[src/rtl/param_acc_cpu_pkg.sv]
// Shared definitions for the accumulator CPU: opcode values, FSM state
// encoding, flag record and the flag-calculation helper.
//
// flag_calc works on operands zero-extended to MAX_W bits and is told the
// real datapath width, so one function serves every DATA_W up to MAX_W.
package param_acc_cpu_pkg;

    localparam int MAX_W = 64;

    localparam logic [3:0] OP_ADD  = 4'h0;
    localparam logic [3:0] OP_SUB  = 4'h1;
    localparam logic [3:0] OP_INC  = 4'h2;
    localparam logic [3:0] OP_DEC  = 4'h3;
    localparam logic [3:0] OP_ADDC = 4'h4;
    localparam logic [3:0] OP_NEG  = 4'h5;
    localparam logic [3:0] OP_LDA  = 4'h6;
    localparam logic [3:0] OP_LDB  = 4'h7;
    localparam logic [3:0] OP_STI  = 4'h8;
    localparam logic [3:0] OP_STC  = 4'h9;
    localparam logic [3:0] OP_LDC  = 4'hA;
    localparam logic [3:0] OP_OUTC = 4'hB;
    localparam logic [3:0] OP_OUTM = 4'hC;
    localparam logic [3:0] OP_MOVA = 4'hD;
    localparam logic [3:0] OP_MOVB = 4'hE;
    localparam logic [3:0] OP_SKZ  = 4'hF;

    typedef enum logic [2:0] {
        ST_FETCH,
        ST_OPERAND,
        ST_MEMRD,
        ST_OUTWAIT,
        ST_SKIP,
        ST_SKIP_OP
    } state_t;

    typedef struct packed {
        logic z;
        logic c;
    } flags_t;

    // Flags of an arithmetic op (0-5) computed from the full width+1 result.
    // Any bit at or above 'width' in the sum is the carry-out; subtractive
    // ops report borrow from the operand comparison instead.
    function automatic flags_t flag_calc(input logic [3:0]       op,
                                         input logic [MAX_W-1:0] a,
                                         input logic [MAX_W-1:0] b,
                                         input logic             cin,
                                         input int               width);
        localparam logic [MAX_W:0] ONE_W = 1;
        logic [MAX_W:0] full;
        logic [MAX_W:0] mask;
        flags_t         f;
        mask = (ONE_W << width) - ONE_W;
        full = '0;
        f    = '0;
        case (op)
            OP_ADD: begin
                full = {1'b0, a} + {1'b0, b};
                f.c  = |(full & ~mask);
            end
            OP_SUB: begin
                full = {1'b0, a} - {1'b0, b};
                f.c  = (a < b);
            end
            OP_INC: begin
                full = {1'b0, a} + ONE_W;
                f.c  = |(full & ~mask);
            end
            OP_DEC: begin
                full = {1'b0, a} - ONE_W;
                f.c  = (a == '0);
            end
            OP_ADDC: begin
                full = {1'b0, a} + {1'b0, b} + {{MAX_W{1'b0}}, cin};
                f.c  = |(full & ~mask);
            end
            OP_NEG: begin
                full = '0 - {1'b0, a};
                f.c  = (a != '0);
            end
            default: begin
                full = '0;
                f.c  = 1'b0;
            end
        endcase
        f.z = ((full & mask) == '0);
        return f;
    endfunction

endpackage

[src/rtl/acc_cpu_ram.sv]
// Single-port synchronous scratch RAM, one-cycle read latency.
// Ports: clk; we (write enable); addr; wdata; rdata (registered read data,
// old contents on a same-cycle write).
module acc_cpu_ram #(
    parameter int DATA_W = 8,
    parameter int ADDR_W = 4
) (
    input  logic              clk,
    input  logic              we,
    input  logic [ADDR_W-1:0] addr,
    input  logic [DATA_W-1:0] wdata,
    output logic [DATA_W-1:0] rdata
);

    logic [DATA_W-1:0] mem [2**ADDR_W];

    // NOTE: storage is deliberately not reset so it maps onto plain RAM
    // macros; sequential state uses non-blocking assignments throughout.
    always_ff @(posedge clk) begin
        if (we) begin
            mem[addr] <= wdata;
        end
        rdata <= mem[addr];
    end

endmodule

[src/rtl/param_acc_cpu.sv]
// Multi-cycle accumulator CPU with a valid/ready instruction/operand input
// stream and a valid/ready result output stream.
// Ports:
//   clk, reset            clock, synchronous active-high reset
//   in_data/valid/ready   instruction or operand word stream (in)
//   out_data/valid/ready  result word stream (out, backpressured)
//   flag_z, flag_c        zero and carry/borrow flags from ops 0-5
// Instruction word: op = in_data[ADDR_W+3:ADDR_W], addr = in_data[ADDR_W-1:0].
module param_acc_cpu
    import param_acc_cpu_pkg::*;
#(
    parameter int DATA_W = 8,
    parameter int ADDR_W = 4
) (
    input  logic              clk,
    input  logic              reset,
    input  logic [DATA_W-1:0] in_data,
    input  logic              in_valid,
    output logic              in_ready,
    output logic [DATA_W-1:0] out_data,
    output logic              out_valid,
    input  logic              out_ready,
    output logic              flag_z,
    output logic              flag_c
);

    if (DATA_W < ADDR_W + 4 || DATA_W > MAX_W) begin : g_bad_width
        $error("param_acc_cpu: DATA_W must satisfy ADDR_W+4 <= DATA_W <= MAX_W");
    end

    localparam logic [DATA_W-1:0] ONE = {{(DATA_W-1){1'b0}}, 1'b1};

    state_t            state, state_n;
    logic [DATA_W-1:0] a, a_n, b, b_n, c, c_n, out_data_n;
    logic              out_valid_n, flag_z_n, flag_c_n;
    logic [3:0]        pend_op, pend_op_n;
    logic [ADDR_W-1:0] pend_addr, pend_addr_n;

    logic [3:0]        op;
    logic [ADDR_W-1:0] addr;
    logic              accept;
    logic [DATA_W-1:0] alu_res;
    flags_t            alu_flags;

    logic              ram_we;
    logic [ADDR_W-1:0] ram_addr;
    logic [DATA_W-1:0] ram_wdata, ram_rdata;

    assign op     = in_data[ADDR_W+3:ADDR_W];
    assign addr   = in_data[ADDR_W-1:0];
    assign in_ready = !reset && (state == ST_FETCH   || state == ST_OPERAND ||
                                 state == ST_SKIP    || state == ST_SKIP_OP);
    assign accept = in_valid && in_ready;

    acc_cpu_ram #(.DATA_W(DATA_W), .ADDR_W(ADDR_W)) u_ram (
        .clk   (clk),
        .we    (ram_we),
        .addr  (ram_addr),
        .wdata (ram_wdata),
        .rdata (ram_rdata)
    );

    always_comb begin
        case (op)
            OP_ADD:  alu_res = a + b;
            OP_SUB:  alu_res = a - b;
            OP_INC:  alu_res = a + ONE;
            OP_DEC:  alu_res = a - ONE;
            OP_ADDC: alu_res = a + b + {{(DATA_W-1){1'b0}}, flag_c};
            OP_NEG:  alu_res = '0 - a;
            default: alu_res = a;
        endcase
        alu_flags = flag_calc(op, MAX_W'(a), MAX_W'(b), flag_c, DATA_W);
    end

    always_ff @(posedge clk) begin
        if (reset) begin
            state     <= ST_FETCH;
            a         <= '0;
            b         <= '0;
            c         <= '0;
            flag_z    <= 1'b0;
            flag_c    <= 1'b0;
            out_data  <= '0;
            out_valid <= 1'b0;
            pend_op   <= OP_ADD;
            pend_addr <= '0;
        end else begin
            state     <= state_n;
            a         <= a_n;
            b         <= b_n;
            c         <= c_n;
            flag_z    <= flag_z_n;
            flag_c    <= flag_c_n;
            out_data  <= out_data_n;
            out_valid <= out_valid_n;
            pend_op   <= pend_op_n;
            pend_addr <= pend_addr_n;
        end
    end

    always_comb begin
        // NOTE: every signal driven here gets a hold/idle default first, so
        // no branch can leave one unassigned and infer a latch.
        state_n     = state;
        a_n         = a;
        b_n         = b;
        c_n         = c;
        flag_z_n    = flag_z;
        flag_c_n    = flag_c;
        out_data_n  = out_data;
        out_valid_n = out_valid;
        pend_op_n   = pend_op;
        pend_addr_n = pend_addr;
        ram_we      = 1'b0;
        ram_addr    = addr;   // LDC/OUTM read is launched at the accept edge
        ram_wdata   = c;

        case (state)
            ST_FETCH: begin
                if (accept) begin
                    case (op)
                        OP_ADD, OP_SUB, OP_INC, OP_DEC, OP_ADDC, OP_NEG: begin
                            c_n      = alu_res;
                            flag_z_n = alu_flags.z;
                            flag_c_n = alu_flags.c;
                        end
                        OP_LDA, OP_LDB, OP_STI: begin
                            pend_op_n   = op;
                            pend_addr_n = addr;
                            state_n     = ST_OPERAND;
                        end
                        OP_STC:  ram_we = 1'b1;
                        OP_LDC, OP_OUTM: begin
                            pend_op_n = op;
                            state_n   = ST_MEMRD;
                        end
                        OP_OUTC: begin
                            out_data_n  = c;
                            out_valid_n = 1'b1;
                            state_n     = ST_OUTWAIT;
                        end
                        OP_MOVA: a_n = c;
                        OP_MOVB: b_n = c;
                        OP_SKZ: begin
                            if (flag_z) state_n = ST_SKIP;
                        end
                        default: ;
                    endcase
                end
            end
            ST_OPERAND: begin
                ram_addr  = pend_addr;
                ram_wdata = in_data;
                if (accept) begin
                    case (pend_op)
                        OP_LDA:  a_n = in_data;
                        OP_LDB:  b_n = in_data;
                        default: ram_we = 1'b1;
                    endcase
                    state_n = ST_FETCH;
                end
            end
            ST_MEMRD: begin
                // ram_rdata holds the word addressed at the issuing edge.
                if (pend_op == OP_LDC) begin
                    c_n     = ram_rdata;
                    state_n = ST_FETCH;
                end else begin
                    out_data_n  = ram_rdata;
                    out_valid_n = 1'b1;
                    state_n     = ST_OUTWAIT;
                end
            end
            ST_OUTWAIT: begin
                if (out_ready) begin
                    out_valid_n = 1'b0;
                    state_n     = ST_FETCH;
                end
            end
            ST_SKIP: begin
                if (accept) begin
                    state_n = (op == OP_LDA || op == OP_LDB || op == OP_STI)
                              ? ST_SKIP_OP : ST_FETCH;
                end
            end
            ST_SKIP_OP: begin
                if (accept) state_n = ST_FETCH;
            end
            default: state_n = ST_FETCH;
        endcase
    end

endmodule

[config.mk]
export PLATFORM = asap7
export DESIGN_NAME = param_acc_cpu
export DESIGN_NICKNAME = d
export VERILOG_FILES = /design/src/rtl/param_acc_cpu_pkg.sv /design/src/rtl/acc_cpu_ram.sv /design/src/rtl/param_acc_cpu.sv
export SDC_FILE = /design/constraint.sdc
export NUM_CORES = 1
export LEC_CHECK = 0
export BUFFER_PORTS_ARGS = -buffer_cell BUFx2_ASAP7_75t_R
export CORE_MARGIN = 2
export CORE_UTILIZATION = 45
export CORNER = BC
export DETAILED_ROUTE_END_ITERATION = 7
export PLACE_DENSITY_LB_ADDON = 0.15
export SKIP_LAST_GASP = 1
export SLEW_MARGIN = 20
export SYNTH_ARGS = -nofsm -noshare
export SYNTH_HDL_FRONTEND = slang
export SYNTH_SLANG_ARGS = --single-unit
[constraint.sdc]
# times in ps, capacitances in fF
create_clock -name clk -period 1040 [get_ports clk]
set_input_delay 0 -clock clk [delete_from_list [all_inputs] [get_ports clk]]
set_output_delay 0 -clock clk [all_outputs]
set_load 2 [all_outputs]
Yosys cells after proc, flatten, opt, wreduce, memory -nomap -nowiden

Memories as Yosys holds them, arrays and structs flattened. A register that Yosys moved wholly into a read port is not among the register bits.
Index checks and enable logic that the tools add are counted.

Register bits after elaboration: 46
RAM bits: 128
Output and inout port bits: 12
Memories: 1

Memory list:

| memory    | words | bits a word | read ports | clocked after memory_dff | write ports | line              | source |
|---|---|---|---|---|---|---|---|
| u_ram.mem | 16    | 8           | 1          | 1                        | 1           | acc_cpu_ram.sv:15 | `logic [DATA_W-1:0] mem [2**ADDR_W];` |

Add/sub/neg operators: 12
$lt $le $gt $ge: 1
Eq/ne operators: 38
Mux-type cells: 44
Reductions and logical operators: 34

Operators with widths:

| kind                  | count |
|---|---|
| $reduce_or A57 Y1     | 3 |
| $mux W8               | 15 |
| $pmux W8 S6           | 2 |
| $logic_not A65 Y1     | 1 |
| $pmux W8 S2           | 4 |
| $eq A4 B4 Y1 const B  | 9 |
| $eq A4 B3 Y1 const B  | 6 |
| $mux W3               | 6 |
| $sub A1 B8 Y8 const A | 2 |
| $sub A8 B1 Y8 const B | 2 |
| $sub A8 B8 Y8         | 2 |
| $pmux W3 S5           | 1 |
| $reduce_and A5 Y1     | 3 |
| $ne A2 B1 Y1 const B  | 7 |
| $ne A2 B2 Y1 const B  | 6 |
| $pmux W3 S4           | 1 |
| $add A9 B1 Y10        | 1 |
| $mux W1               | 10 |
| $add A8 B1 Y9 const B | 1 |
| $add A8 B8 Y9         | 1 |
| $reduce_and A3 Y1     | 3 |
| $add A8 B1 Y8         | 1 |
| $add A8 B1 Y8 const B | 1 |
| $add A8 B8 Y8         | 1 |
| 28 further kinds      | 40 |

Logic depth before layout (Yosys ltp)

Gate-level depths: netlist of run 1.

Depth after elaboration: 10
Depth in mapped cells: 15
Mapped depth without buffers: 14

By module

A second synthesis of run 1 with hierarchy kept.

Cell total of the unflattened synthesis: 1213
Area total of the unflattened synthesis: 152.900 um^2

Modules (own cells, without submodules):

| module        | instances | cells an instance | area each (um^2) |
|---|---|---|---|
| acc_cpu_ram   | 1         | 717               | 93.429 |
| param_acc_cpu | 1         | 496               | 59.472 |

Worst setup path after synthesis of run 1

No wires, ideal clock.

Path type: register to register
Start: register a[0]
End: register flag_c
Setup time: 15.4 ps
Arrival: 358.1 ps
Required time: 1024.6 ps
Path slack: 666.5 ps
Cell stages (with the launch flop): 16
Path through: DFFHQNx1 > BUFx2 > BUFx2 > AND2x2 > FAx1 > MAJx2 > MAJx2 > FAx1 > FAx1 > MAJx2 > MAJx2 > OR2x2 > OA211x2 > OA211x2 > OA211x2 > NOR2x1

Word-level cells in the longest chain between the ends: 4
Elaborated cells between the ends (all ways): 10

RTL lines:

| element                  | line                                             | source |
|---|---|---|
| start: declaration       | param_acc_cpu.sv:34                              | `logic [DATA_W-1:0] a, a_n, b, b_n, c, c_n, out_data_n;` |
| start signal: assignment | param_acc_cpu.sv:90                              | `a <= a_n;` |
| $add A8 B8 Y9            | param_acc_cpu_pkg.sv:58, param_acc_cpu_pkg.sv:74 |  |
| $add A9 B1 Y10           | param_acc_cpu_pkg.sv:74                          | `full = {1'b0, a} + {1'b0, b} + {{MAX_W{1'b0}}, cin};` |
| $reduce_or A57 Y1        | param_acc_cpu_pkg.sv:75                          | `f.c = \|(full & ~mask);` |
| $pmux W1 S6 *            | param_acc_cpu_pkg.sv:56                          | `case (op)` |
| end signal: assignment   | param_acc_cpu.sv:94                              | `flag_c <= flag_c_n;` |
| end: declaration         | param_acc_cpu.sv:24                              | `output logic flag_c` |

Mark *: on every way between the ends. The rest lies on a longest branch, timed or not.
A chain may end at the register's enable or synchronous reset.

Worst setup path after layout of run 1

Start: register state[1]
End: memory u_ram.mem[11][3]

Word-level cells in the longest chain between the ends: 10
Elaborated cells between the ends (all ways): 16

RTL lines:

| element                                                 | line                                       | source |
|---|---|---|
| start: declaration                                      | param_acc_cpu.sv:33                        | `state_t state, state_n;` |
| start signal: assignment                                | param_acc_cpu.sv:89                        | `state <= state_n;` |
| $eq A3 B1 Y1 / $logic_not A3 Y1 (equally long branches) | param_acc_cpu.sv:51, param_acc_cpu.sv:119  |  |
| $logic_or A1 B1 Y1 (2 in series)                        | param_acc_cpu.sv:51                        | `assign in_ready = !reset && (state == ST_FETCH \|\| state == ST_OPERAND \|\|` |
| $logic_or A1 B1 Y1                                      | param_acc_cpu.sv:52                        | `state == ST_SKIP \|\| state == ST_SKIP_OP);` |
| $logic_and A1 B1 Y1                                     | param_acc_cpu.sv:51                        |  |
| $logic_and A1 B1 Y1                                     | param_acc_cpu.sv:53                        | `assign accept = in_valid && in_ready;` |
| $mux W1, on equally long branches                       | param_acc_cpu.sv:155, param_acc_cpu.sv:121 |  |
| $pmux W1 S2                                             | param_acc_cpu.sv:119                       | `case (state)` |
| $mux W1                                                 | acc_cpu_ram.sv:20                          | `if (we) begin` |
| $mux W1 (implied by the code)                           | acc_cpu_ram.sv:21                          | `mem[addr] <= wdata;` |
| end: declaration                                        | acc_cpu_ram.sv:15                          |  |

Parallel ways exist; a longest one is shown, timed or not.

==> flow_summary_export.csv, run 1 <==
group,metric,value,unit
clocking,htree_num_levels,4,
detailed_routing,drc,0,
detailed_routing,m3_length,1.68,mm
clocking,clk_latency,66,ps
detailed_routing,avgViaCountPerCell,8.28,
sta,finClkSkew,5.60,ps
floorplanning,num_io_pins,24,
clocking,cts_sinks,182,
sta,rsz0062_at_grt,"no",
worst_setup_path,worstSetupPathType,"flop to flop",
logic_synthesis,netlist.area_leader.share,34.9,%
sta,fmax,2.12,GHz
sta,setup_viol,0,
detailed_routing,vias,10900,
detailed_routing,wl_m2,1.51,mm
layout,nets,1182,
place,io_buffers,23,
grt,grt_max_degree,59,
floorplanning,die_height,22.4,um
logic_synthesis,seq_area_frac_synth,34.9,%
min_path,hp-class,"input pin to flop",
floorplanning,num_rows,67,
detailed_routing,wl_m4,241,um
detailed_routing,drt_iter0_markers,287,
grt,overflow,0,
sta,worst_pin_slew,188,ps
worst_setup_path,critPathLaunchType,"flop",
floorplanning,initial_core_util,46.0,%
clocking,holdBufCountCts,35,
detailed_routing,drt-total-wl,3.46,mm
clocking,cts_tree,"done",
power_and_ir_drop,vdd_drop_max,0.00171,V
worst_setup_path,critPathCaptureType,"flop",
layout,final_layout_size_suffix_gt1_share,41.2,%
grt,grtUsageTotal,8.10,%
logic_synthesis,synth.area.top_cells,"DFFHQNx1 35%, NAND2x1 11%, OA21x2 11%",
floorplanning,dieArea,501,um^2
layout,fillers,1669,
floorplanning,core-area,331,um^2
grt,grt_pass1_wl,5.25,mm
grt,grt_pass1_vias,9300,
clocking,post_cts_resized,0,
worst_setup_path,cp.required,1097,ps
outcome,status,"complete, no violations",
sta,fin_tns_setup,0,ps
place,place_area,150,um^2
logic_synthesis,synth_area_per_cell,0.127,um^2
clocking,cts_max_path_buffers,2,
logic_synthesis,syn_inst,1195,
sta,relSlewSlack,41.3,%
clocking,cts-root-buf,"BUFx4",
layout,antenna_cells,0,
sta,slew_violations,0,
place,finalWeightedCongestion,0.572,
detailed_routing,drt_first_pass_iters,4,
detailed_routing,final_antenna_net_count,0,
logic_synthesis,yosysWarnings,1,
logic_synthesis,syn-cell-area,152,um^2
layout,area_delta_synth_final,3.88,%
floorplanning,die_w,22.4,um
run,drv_cap,0,
worst_setup_path,crit_arrival,529,ps
worst_setup_path,crit_fanout,36,
clocking,cts_inserted_buffers,17,
clocking,postCtsSetupRepairBufs,0,
logic_synthesis,synth_seq_cells,182,
sta,worst_slack,568,ps
power_and_ir_drop,powerDensity,4910,nW/um^2
detailed_routing,avgRoutedWirePerCell,2.64,um
logic_synthesis,ys_types,44,
layout,fin_util,47.8,%
sta,finalCritPeriodShare,45.4,%
sta,final_hold_viol_count,0,
place,place_ws,573,ps
layout,design_area,158,um^2
power_and_ir_drop,p_leak,108,nW
logic_synthesis,synth_top_cell_by_area,"DFFHQNx1",
sta,finalCriticalPeriod,472,ps
place,dp.final_hpwl,2.21,mm
logic_synthesis,syn-num-nets,1212,
clocking,clk_pin_slew,15,ps
## metrics by stage
| step | hold slack, ps | std cells | total power [W] |
|---|---|---|---|
| floorplan | 11.1 | 1195 | 0.000516 |
| global placement | 27.3 | 1245 | 0.000532 |
| detailed placement | 26.5 | 1245 | 0.000533 |
| CTS | 0.0358 | 1312 | 0.000778 |
| global route | 0.126 | 1312 | 0.000795 |
| finish | 1.87 | 1312 | 0.000776 |
## sequential cells by signal (all words and copies together) (netlist names)
register and flops:
state 3, c 8, out_valid 1, a 8, pend_op 4, u_ram.mem 128
b 8, pend_addr 4, out_data 8, flag_z 1, u_ram.rdata 8, flag_c 1
## final timing paths
kind	start	to	slack (ps)	cells after the start
max	state[1]$_SDFFE_PP0P_	u_ram.mem[11][3]$_DFFE_PP_	568	9
min reg2reg	u_ram.mem[2][5]$_DFFE_PP_	u_ram.mem[2][5]$_DFFE_PP_	45	2
min	in_data[6]	pend_op[2]$_SDFFE_PP0P_	2	4
max reg2reg	state[1]$_SDFFE_PP0P_	u_ram.mem[11][3]$_DFFE_PP_	568	9
## critical path, cell delays in order (launching register included)
cell and delay, ps:
DFFHQNx1 65, INVx1 25, OR3x1 76, AO21x1 89
BUFx3 52, AND2x2 24, NAND2x1 13, OR3x1 60
NAND2x1 20, OA21x2 18
## cell families (layout without fill, tap and decap cells)
| group | Yosys count | in the layout | share of synthesized area (%) |
|---|---|---|---|
| DFF | 182 | 182 | 34.9 |
| AOI/OAI and AO/OA | 412 | 412 | 30.3 |
| and+or+nand+nor | 405 | 405 | 23.8 |
| buffers and inverters | 156 | 139 | 6.88 |
| xor gates and xnor gates | 25 | 25 | 2.64 |
| adders and majority gates | 15 | 15 | 1.53 |
## where the power goes
group          switching [W]  internal, W  total, W
Combinational      0.0000755    0.0000972  0.000173
Clock               0.000110     0.000138  0.000249
Sequential         0.0000278     0.000327  0.000355
## cell usage in the layout (no fill, tap or decap), drive strengths merged, types with 10 or more instances in the layout
cell	count
OA21	158
AND3	19
NOR2	19
BUF	84
OR2	20
INV	54
OR3	48
DFFHQN	182
NAND2	194
AND2	78
MAJ	10
AO221	40
AOI21	14
AO21	79
XNOR2	19
OA211	90
AND4	10
## area by class of cell
cell class                      instances  area (um^2)  share of cell area [%]
Clock buffer                           24         4.94                    3.12
Clock inverter                          8         1.06                   0.673
Sequential cell                       182         53.1                    33.6
Timing Repair Buffer                   60         4.40                    2.78
Inverter                               47         2.07                    1.31
Tap cell                              134         3.91                    2.47
Multi-Input combinational cell        857         88.7                    56.1
## layer usage
layer  track usage, %  vias to the layer above  part of all wire (%)
M3               15.8                      492                    48
M5               1.24                        0                  0.90
M1                  -                     4121                     -
M6                  0                        0                     0
M7                  0                        -                     0
M2               20.5                     6222                    44
M4               1.64                       29                   7.0
## cells in the mapped netlist, drive strengths merged
cell type    n
AND2        78
AND3        19
AND4        10
AND5         4
AO21        79
AO211        2
AO22         1
AO221       40
AO222        1
AO31         1
AO32         5
AOI21       14
AOI211       3
AOI221       4
BUF        109
DFFHQN     182
FA           5
INV         47
MAJ         10
NAND2      194
NAND3        3
NOR2        19
NOR3         1
OA21       158
OA211       90
OA22         2
OA221        2
OA31         2
OAI21        7
OAI22        1
OR2         20
OR3         48
OR4          7
OR5          2
XNOR2       19
XOR2         6
No activity file was read; power rests on OpenSTA's default activity.
==> run 2: changes to the inputs <==
clock period = 460 ps   (was 1040 ps; I/O delays follow)
==> flow_summary_export.csv, run 2 (synthesis results as in run 1) <==
group,metric,value,unit
sta,slew_violations,0,
detailed_routing,avgViaCountPerCell,8.13,
clocking,clk_pin_slew,14,ps
clocking,cts_max_path_buffers,2,
floorplanning,num_io_pins,24,
worst_setup_path,ff2ff_path_depth,8,
floorplanning,core-area,331,um^2
sta,rsz0062_at_grt,"no",
place,dp.final_hpwl,2.20,mm
place,finalWeightedCongestion,0.582,
detailed_routing,drt_iter0_markers,300,
power_and_ir_drop,vdd_drop_max,0.00426,V
floorplanning,initial_core_util,46.0,%
clocking,post_cts_resized,0,
sta,finClkSkew,5.23,ps
layout,fillers,1683,
sta,fmax,2.66,GHz
layout,nets,1190,
detailed_routing,wl_m2,1.50,mm
sta,relSlewSlack,57.0,%
floorplanning,die_height,22.4,um
clocking,clk_latency,66,ps
place,io_buffers,23,
clocking,cts_tree,"done",
sta,finalCriticalPeriod,376,ps
layout,final_cell_mix,"194 x NAND2x1, 182 x DFFHQNx1, 158 x OA21x2",
worst_setup_path,cp.required,515,ps
floorplanning,die_w,22.4,um
grt,grt_pass1_vias,9342,
worst_setup_path,critPathLaunchType,"flop",
clocking,htree_num_levels,4,
run,drv_cap,0,
layout,regMostFlops,"u_ram.mem",
detailed_routing,final_antenna_net_count,0,
sta,worst_pin_slew,137,ps
layout,area_delta_synth_final,5.10,%
outcome,status,"complete, no violations",
grt,grt_max_degree,66,
sta,setup_viol,0,
detailed_routing,m3_length,1.65,mm
min_path,hold_depth,4,
floorplanning,dieArea,501,um^2
sta,final_hold_viol_count,0,
min_path,hp-class,"input pin to flop",
floorplanning,num_rows,67,
layout,design_area,160,um^2
grt,grtUsageTotal,8.00,%
sta,fin_tns_setup,0,ps
clocking,cts_inserted_buffers,17,
worst_setup_path,crit_arrival,431,ps
grt,overflow,0,
detailed_routing,drc,0,
layout,multi_input_area,88.7,um^2
clocking,holdBufCountCts,34,
power_and_ir_drop,p_leak,110,nW
layout,antenna_cells,0,
worst_setup_path,critPathCaptureType,"flop",
detailed_routing,drt_first_pass_iters,4,
power_and_ir_drop,powerDensity,11500,nW/um^2
worst_setup_path,crit_fanout,65,
clocking,cts_sinks,182,
layout,ff_latch_area,53.1,um^2
grt,grt_pass1_wl,5.22,mm
detailed_routing,vias,10700,
sta,finalCritPeriodShare,81.7,%
detailed_routing,wl_m4,203,um
detailed_routing,avgRoutedWirePerCell,2.58,um
worst_setup_path,worstSetupPathType,"flop to flop",
layout,largest_reg_flops,128,
place,place_area,150,um^2
layout,layout_commonest_cell,"NAND2x1",
layout,final_layout_size_suffix_gt1_share,41.6,%
clocking,postCtsSetupRepairBufs,0,
clocking,cts-root-buf,"BUFx4",
detailed_routing,drt-total-wl,3.40,mm
run 2: changes by cell type in the layout (fill, tap and decap cells not counted), sizes merged:
| cell | before | now |
|---|---|---|
| INV | 54 | 52 |
| BUF | 84 | 94 |
run 2: power by group:
group / internal (W) / total, W / switching (W)
Clock: 0.000400 / 0.000651 / 0.000251
Combinational: 0.000221 / 0.000392 / 0.000172
Sequential: 0.000739 / 0.000800 / 0.0000605
Total: 0.00136 / 0.00184 / 0.000483
run 2: worst paths after layout:
kind,startpoint,to,slack (ps)
max,state[1]$_SDFFE_PP0P_,u_ram.mem[1][7]$_DFFE_PP_,84
max reg2reg,state[1]$_SDFFE_PP0P_,u_ram.mem[1][7]$_DFFE_PP_,84
min,in_data[6],pend_op[2]$_SDFFE_PP0P_,4
min reg2reg,u_ram.mem[2][3]$_DFFE_PP_,u_ram.mem[2][3]$_DFFE_PP_,45
run 2: critical path, stage by stage (launching register included):
cell and delay, ps:
DFFHQNx1 67, INVx1 23, OR3x1 55, AO21x1 29
BUFx6f 22, AND2x2 34, NAND2x1 17, OR3x1 55
OA21x2 31
run 2: layout make-up:
cell class                 instances  area share, %
clock buffer                      26           3.91
clock inverter                     6          0.538
multi-input combinational        857           55.4
timing repair buffer              68           3.23
tap                              134           2.44
inverter                          47           1.29
sequential                       182           33.2
run 2: layer usage:
layer | vias to the layer above | track usage [%] | share of wire [%]
M1 | 4137 | - | -
M2 | 6069 | 20.0 | 44
M3 | 482 | 15.9 | 49
M4 | 44 | 1.48 | 6.0
M5 | 0 | 1.24 | 1.6
M6 | 0 | 0 | 0
M7 | - | 0 | 0
run 2: metrics by stage:
| step | total power, W | hold WS, ps | utilization, % | setup slack, ps | cells |
|---|---|---|---|---|---|
| 2_1_floorplan | 0.00117 | 11.1 | - | 86.5 | 1195 |
| 3_3_place_gp | 0.00120 | 27.1 | 45.4 | 92.4 | 1253 |
| 3_5_place_dp | 0.00121 | 27.2 | 45.4 | 92.4 | 1253 |
| 4_1_cts | 0.00185 | 0.595 | 48.3 | 89.3 | 1319 |
| 5_1_grt | 0.00189 | 1.93 | 48.3 | 65.7 | 1320 |
| 6_report | 0.00184 | 4.11 | 48.3 | 84.3 | 1320 |
